**config.mk**
```make
export PLATFORM = asap7
export DESIGN_NAME = sel_accum_loop
export DESIGN_NICKNAME = d
export VERILOG_FILES = /design/src/rtl/sel_accum_pkg.sv /design/src/rtl/sel_accum_loop_sat_add.sv /design/src/rtl/sel_accum_loop.sv
export SDC_FILE = /design/constraint.sdc
export NUM_CORES = 1
export LEC_CHECK = 0
export BUFFER_PORTS_ARGS = -buffer_cell BUFx4_ASAP7_75t_R
export CAP_MARGIN = 10
export CORE_MARGIN = 0.5
export CORE_UTILIZATION = 55
export CORNER = BC
export DETAILED_ROUTE_END_ITERATION = 12
export PLACE_DENSITY = 0.9
export SYNTH_ARGS = -nofsm -noshare
export SYNTH_HDL_FRONTEND = slang
export SYNTH_SLANG_ARGS = --single-unit
export TNS_END_PERCENT = 20
```
**constraint.sdc**
```tcl
# times in ps, capacitances in fF
create_clock -name clk -period 245 [get_ports clk]
set_input_delay 36.75 -clock clk [delete_from_list [all_inputs] [get_ports clk]]
set_output_delay 36.75 -clock clk [all_outputs]
set_load 1 [all_outputs]
```
**src/rtl/sel_accum_pkg.sv**
```systemverilog
// Shared types and constants for the selectable-increment accumulation loop.
package sel_accum_pkg;

    // Loop controller states.
    typedef enum logic [1:0] {
        IDLE = 2'd0,
        RUN  = 2'd1,
        DONE = 2'd2
    } state_t;

    // Selector codes choosing the per-iteration increment.
    localparam logic [1:0] SEL_ZERO = 2'b00;
    localparam logic [1:0] SEL_ONE  = 2'b01;
    localparam logic [1:0] SEL_TWO  = 2'b10;
    localparam logic [1:0] SEL_STEP = 2'b11;

endpackage

```
**src/rtl/sel_accum_loop_sat_add.sv**
```systemverilog
// Combinational WIDTH-bit adder with carry-out overflow detection and
// optional saturation to the all-ones value.
module sat_add #(
    parameter int WIDTH = 8
) (
    input  logic [WIDTH-1:0] a,
    input  logic [WIDTH-1:0] b,
    input  logic             sat_en,
    output logic [WIDTH-1:0] sum,
    output logic             ovf
);

    logic [WIDTH:0] sum_full;

    // One extra bit holds the carry; a carry out is an overflow.
    always_comb begin
        sum_full = {1'b0, a} + {1'b0, b};
        ovf      = sum_full[WIDTH];
        if (ovf && sat_en) begin
            sum = '1;
        end else begin
            sum = sum_full[WIDTH-1:0];
        end
    end

endmodule

```
**src/rtl/sel_accum_loop.sv**
```systemverilog
// Bounded loop that accumulates a selector-chosen increment into sn for
// BOUND iterations, with wrap or saturate arithmetic and a sticky overflow.
// Handshake: a one-cycle start (or held start) begins a run from IDLE/DONE and
// restarts it from RUN; busy is high while iterating, done is high once the
// run completes and stays high until the next start or rst.
module sel_accum_loop
    import sel_accum_pkg::*;
#(
    parameter int WIDTH = 8,
    parameter int BOUND = 8,
    parameter int STEP  = 4
) (
    input  logic             clk,
    input  logic             rst,
    input  logic             start,
    input  logic [1:0]       selector,
    input  logic             sat_en,
    output logic [WIDTH-1:0] sn,
    output logic [WIDTH-1:0] i,
    output logic             busy,
    output logic             done,
    output logic             ovf,
    output state_t           dbg_state
);

    // Reject parameter values outside the supported range at elaboration.
    if (BOUND < 1 || BOUND > (1 << WIDTH) - 1) begin : g_bad_bound
        $error("sel_accum_loop: BOUND out of range 1..2^WIDTH-1");
    end
    if (STEP < 0 || STEP > (1 << WIDTH) - 1) begin : g_bad_step
        $error("sel_accum_loop: STEP out of range 0..2^WIDTH-1");
    end

    state_t           state_q, state_d;
    logic [WIDTH-1:0] i_q, i_d;
    logic [WIDTH-1:0] sn_q, sn_d;
    logic             ovf_q, ovf_d;

    logic [WIDTH-1:0] inc;
    logic [WIDTH-1:0] add_sum;
    logic             add_ovf;

    // Decode the increment for the current iteration.
    always_comb begin
        inc = '0;
        case (selector)
            SEL_ZERO: inc = '0;
            SEL_ONE:  inc = WIDTH'(1);
            SEL_TWO:  inc = WIDTH'(2);
            SEL_STEP: inc = WIDTH'(STEP);
            default:  inc = '0;
        endcase
    end

    sat_add #(
        .WIDTH (WIDTH)
    ) u_sat_add (
        .a      (sn_q),
        .b      (inc),
        .sat_en (sat_en),
        .sum    (add_sum),
        .ovf    (add_ovf)
    );

    // Next-state and datapath updates for the loop controller.
    always_comb begin
        state_d = state_q;
        i_d     = i_q;
        sn_d    = sn_q;
        ovf_d   = ovf_q;
        case (state_q)
            IDLE, DONE: begin
                if (start) begin
                    state_d = RUN;
                    i_d     = '0;
                    sn_d    = '0;
                    ovf_d   = 1'b0;
                end
            end
            RUN: begin
                if (start) begin
                    // Restart edge: clear and do not accumulate.
                    i_d   = '0;
                    sn_d  = '0;
                    ovf_d = 1'b0;
                end else begin
                    i_d   = i_q + WIDTH'(1);
                    sn_d  = add_sum;
                    ovf_d = ovf_q | add_ovf;
                    if (i_q == WIDTH'(BOUND - 1)) begin
                        state_d = DONE;
                    end
                end
            end
            default: begin
                state_d = IDLE;
            end
        endcase
    end

    // State and datapath registers with synchronous reset.
    always_ff @(posedge clk) begin
        if (rst) begin
            state_q <= IDLE;
            i_q     <= '0;
            sn_q    <= '0;
            ovf_q   <= 1'b0;
        end else begin
            state_q <= state_d;
            i_q     <= i_d;
            sn_q    <= sn_d;
            ovf_q   <= ovf_d;
        end
    end

    assign sn        = sn_q;
    assign i         = i_q;
    assign ovf       = ovf_q;
    assign busy      = (state_q == RUN);
    assign done      = (state_q == DONE);
    assign dbg_state = state_q;

endmodule

```
==> impl_metrics.toml, run 1 <==
[critical_path]
cp_common_cell = "OR4x1"
cp_slowest_stage_delay_ps = 54
end_kind = "register"
crit_chain = "OR4x1, OR4x1, AOI21x1, AO32x1, AO221x1"
crit_path_start_kind = "register"
path_class = "reg -> reg"
critPathRequiredTime_ps = 274
cp_max_fo = 6
arrival_ps = 214
crit_slowest_cell = "DFFHQNx1"

[drt]
num_vias = 1508
wl_um = 339
first_pass_iters = 2
drc = 0
drt.antenna.violating_nets = 0
wire_per_inst_um = 1.55
drt_iter0_drc = 43
vias_per_cell = 6.89

[sta]
hold_ws_ps = 24.1
final_hold_viol_count = 0
skew_ps = 2.68
finalSetupViolCount = 0
timing.fmax_mhz = 5410
max-slew-margin-rel_pct = 81.1
worstMarginPinSlew_ps = 60.5
setup_tns_ps = 0
slew_violations = 0
layout_min_cycle_time_ps = 185
fin_crit_sh_pct = 75.4
rsz0062_at_grt = "no"

[finish]
n_antenna_cell = 0
instances_no_fill = 219
n_fill_cell = 175
drive_gt1_share_pct = 28.5
syn_to_final_growth_pct = 20.6
final_core_util_pct = 70.2
layout.nets = 186

[die]
ios = 27
core_um2 = 30.3
dieArea_um2 = 44.4
die_y_um = 6.67
placementRows = 20
dieWidth_um = 6.67
floorplan.initialDensity_pct = 58.2

[placed_design]
dp_cells = 215
port_buffers = 26
gp_congestion = 0.493
place_hpwl_um = 247

[global_route]
grt_pass1_vias = 1354
overflow = 0
grt_usage_pct = 9.83
grt_max_degree = 21
grt_pass1_wl_um = 554

[pwr]
swShare_pct = 26.2
seq_power_share_pct = 50.2
p_int_uw = 176
comb_power_share_pct = 14.4
p_leak_uw = 0.0135
p_sw_uw = 62.6
clockPowerShare_pct = 35.3
power_density_nw_per_um2 = 11200
peakVddDrop_mv = 5.80

[clock_network]
numClockSinks = 19
path_clk_slew_ps = 27
cts_tree = "built"
cts_hold_buf = 0
post_cts.repair.setup_buffers = 0
clk_latency_ps = 35
htreeDepth = 1
cts_root_buf = "BUFx2"
cts_buffers = 3
clock_path_buffers = 2
ctsResizeCount = 0

[logic_synthesis]
yosysWarnings = 1
yosys_register_bits = 19
synth_area_leaders = "DFFHQNx1 (31%), AO21x1 (9.9%), OR3x1 (6.4%)"
netlist_instances = 156
synth_area_per_cell_um2 = 0.113
synth_top_cell_by_area = "DFFHQNx1"
ys_seq_area_share_pct = 31.4
syn-cell-area_um2 = 17.7
synth_top_cell_area_share_pct = 31.4
yosysUniqueCellTypes = 31
synth_fp_nets = 162

[run]
max_cap_viol_count = 0

[outcome]
status = "finished, final reports clean"

[hold_path]
min_path_type = "in -> reg"
## worst max-delay path: cells and delay by family (launching register included)
kind	cells	cell delay [ps]
AO/OA/AOI/OAI	3	56
flip-flops	1	54
AND/OR/NAND/NOR	2	68
## per-layer routing
layer / routed length, µm / global-route usage, %
M7: 0 / 0
M6: 0 / 0
M4: 31 / 1.95
M3: 172 / 19.8
M2: 124 / 22.6
M5: 10 / 3.70
## cells in the mapped netlist (all sizes together)
library cell,count
INV,29
AO21,21
DFFHQN,19
OR3,14
AOI21,9
NOR2,8
AND3,7
BUF,7
OR4,7
AND2,5
AO221,4
AO32,4
NAND2,4
OAI21,4
OA211,3
OR2,3
AND4,2
OA21,2
AO22,1
AOI22,1
OAI22,1
OR5,1
## power groups by stage
stage	Clock (µW)	Combinational, µW	Sequential [µW]
CTS	84.7	34.1	120
detailed placement	0	34.0	125
global route	88.8	35.5	120
global placement	0	33.6	125
floorplan	0	27.4	124
finish	84.4	34.4	120
## worst paths after layout
path	start	to	slack, ps	cells past startpoint
setup / recovery	sn[4]$_SDFFE_PP0P_	sn[5]$_SDFFE_PP0P_	60	5
hold reg to reg	ovf$_SDFFE_PP0P_	ovf$_SDFFE_PP0P_	48	2
setup reg to reg	sn[4]$_SDFFE_PP0P_	sn[5]$_SDFFE_PP0P_	60	5
hold / removal	rst	i[2]$_SDFFE_PP0P_	24	2
## stage by stage
stage	area, µm²	power [µW]	setup slack, ps
final	21.3	239	60.2
after global routing	21.3	244	54.8
after CTS	21.3	239	62.1
after floorplan	17.7	152	67.2
after global placement	20.8	158	50.3
after detailed placement	20.8	159	47.1
## placed cells by master, fill, tap and decap left out, types with 5 or more instances in the layout
cell type	synthesis	layout
BUFx4	0	26
INVx1	25	25
AO21x1	20	20
DFFHQNx1	19	19
OR3x1	13	13
AOI21x1	9	9
NOR2x1	7	7
AND3x1	7	7
OR4x1	6	6
AND2x2	5	5
## area by class of cell
cell class | count | area, µm² | share of cell area, %
clock buffers | 4 | 0.452 | 2.12
inverters | 29 | 1.34 | 6.30
flip-flops and latches | 19 | 5.54 | 26.0
repair buffers | 26 | 2.65 | 12.5
well taps | 40 | 1.17 | 5.48
multi-input cells | 101 | 10.1 | 47.6
## cell families after synthesis
family | synth area share [%]
buffers and inverters | 11.2
AND/OR/NAND/NOR | 26.8
AO/OA/AOI/OAI | 30.6
flip-flops | 31.4
## registers in the layout (all words and copies together), names as in the netlist
register / count
ovf: 1
sn: 8
i: 8
dbg_state: 2
Power figures use the tool's default switching activity.
==> inputs of run 2 (changes only) <==
- CORE_UTILIZATION: 55 -> 50
- PLACE_DENSITY: 0.9 -> 0.87
- clock period: 245 -> 150 ps (I/O delays scaled with it)
==> impl_metrics.toml, run 2 (synthesized netlist as in run 1, its figures left out) <==
[hold_path]
min_from = "rst"
holdPathStages = 2
holdPathEnd = "sn[2]$_SDFFE_PP0P_"
min_path_type = "in -> reg"

[global_route]
grt_usage_pct = 11.6
grt_pass1_wl_um = 726
grt_max_degree = 13
grt_pass1_vias = 1646
overflow = 0

[pwr]
seq_power_share_pct = 46.1
peakVddDrop_mv = 13.1
p_sw_uw = 110
power_density_nw_per_um2 = 16500
p_int_uw = 312
power_uw = 422
p_leak_uw = 0.0195
swShare_pct = 26.1
clockPowerShare_pct = 32.6
comb_power_share_pct = 21.3

[die]
dieWidth_um = 6.94
floorplan.initialDensity_pct = 52.9
dieArea_um2 = 48.2
placementRows = 21
ios = 27
die_y_um = 6.94
core_um2 = 33.4

[sta]
max-slew-margin-rel_pct = 88.4
fin_ws_ps = -22.2
hold_ws_ps = 4.61
slew_violations = 0
timing.fmax_mhz = 5810
worstMarginPinSlew_ps = 37.3
rsz0062_at_grt = "yes"
finalSetupViolCount = 16
layout_min_cycle_time_ps = 172
fin_crit_sh_pct = 115
final_hold_viol_count = 0
skew_ps = 2.74

[clock_network]
path_clk_slew_ps = 26
cts_root_buf = "BUFx2"
clock_path_buffers = 2
numClockSinks = 19
cts_tree = "built"
clk_latency_ps = 34
htreeDepth = 1
cts_buffers = 3
cts_hold_buf = 0

[finish]
final_core_util_pct = 76.9
drive_gt1_share_pct = 46.1
syn_to_final_growth_pct = 45.4
layout.nets = 224
final_cell_mix = "BUFx3 (31), BUFx4 (21), INVx1 (19), AO21x1 (19), DFFHQNx1 (17)"
instances_no_fill = 259
n_fill_cell = 160
final_common_cell = "BUFx3"
n_antenna_cell = 0

[critical_path]
path_class = "reg -> reg"
crit_path_start_kind = "register"
ff2ff_setup_slack_ps = -22
crit_slowest_cell = "DFFHQNx2"
ff2ff_path_depth = 5
cp_max_fo = 5
cp_common_cell = "OR4x1"
cp_slowest_stage_delay_ps = 45
arrival_ps = 201
end_kind = "register"
r2r_end = "sn[5]$_SDFFE_PP0P_"
r2r_start = "sn[4]$_SDFFE_PP0P_"
critPathRequiredTime_ps = 179
crit_chain = "OR4x1, OR4x1, AOI21x1, AO32x1, AO221x1"

[outcome]
violations = "setup timing"
status = "finished with violations"

[drt]
wire_per_inst_um = 1.74
first_pass_iters = 3
num_vias = 1733
wl_um = 451
drt_iter0_drc = 30
vias_per_cell = 6.69
drt.antenna.violating_nets = 0
drc = 0

[placed_design]
port_buffers = 26
dp_cells = 255
place_hpwl_um = 324
gp_congestion = 0.558

[run]
max_cap_viol_count = 0
run 2: stage by stage:
stage                     instance area [µm²]  TNS, ps  setup WS [ps]
after global placement                   24.4     -118          -17.3
after CTS                                25.4     -130          -19.9
after detailed placement                 24.4     -145          -21.3
after global routing                     25.7     -196          -24.0
final                                    25.7     -156          -22.2
after floorplan                          17.7     -216          -27.4
run 2: metal layers:
| layer | up-vias | part of all wire, % | wire length, µm | global-route usage (%) |
|---|---|---|---|---|
| M1 | 667 | - | - | - |
| M6 | 0 | 0 | 0 | 0 |
| M7 | - | 0 | 0 | 0 |
| M2 | 891 | 33 | 147 | 25.4 |
| M5 | 0 | 2.0 | 9 | 2.52 |
| M3 | 157 | 53 | 239 | 25.3 |
| M4 | 18 | 12 | 54 | 3.01 |
run 2: worst max-delay path by stage:
stage	start	to	slack [ps]	cells past startpoint
6_report	sn[4]$_SDFFE_PP0P_	sn[5]$_SDFFE_PP0P_	-22	5
5_1_grt	sn[4]$_SDFFE_PP0P_	sn[5]$_SDFFE_PP0P_	-24	5
4_1_cts	sn[4]$_SDFFE_PP0P_	sn[5]$_SDFFE_PP0P_	-20	5
3_5_place_dp	sn[4]$_SDFFE_PP0P_	sn[5]$_SDFFE_PP0P_	-21	5
3_3_place_gp	sn[4]$_SDFFE_PP0P_	sn[5]$_SDFFE_PP0P_	-17	5
2_1_floorplan	i[0]$_SDFFE_PP0P_	i[7]$_SDFFE_PP0P_	-27	5
run 2: worst max-delay path, delay by kind of cell (launching register included):
family / cells / cell delay (ps)
and+or+nand+nor: 2 / 64
DFF: 1 / 45
AOI/OAI and AO/OA: 3 / 56
run 2: area by class of cell:
class | instances | area (µm²) | share of cell area [%]
clock buffer | 4 | 0.452 | 1.76
inverter | 29 | 1.49 | 5.79
multi-input combinational | 101 | 10.4 | 40.5
sequential | 19 | 5.57 | 21.7
tap | 42 | 1.22 | 4.77
timing repair buffer | 64 | 6.55 | 25.5
run 2: power groups by stage:
stage / Sequential [µW] / Clock, µW / Combinational (µW)
global placement: 202 / 0 / 79.8
detailed placement: 202 / 0 / 80.9
CTS: 194 / 137 / 87.1
global route: 195 / 141 / 92.6
floorplan: 203 / 0 / 44.8
finish: 194 / 138 / 90.1
run 2: repair_timing:
| action | in CTS | in global routing |
|---|---|---|
| gates cloned | 0 | 0 |
| setup endpoints to repair | 20 | 24 |
| gates resized for setup | 24 | 7 |
| endpoints found under the hold margin | 0 | 0 |
| setup buffers | 0 | 0 |
| pin swaps | 13 | 3 |
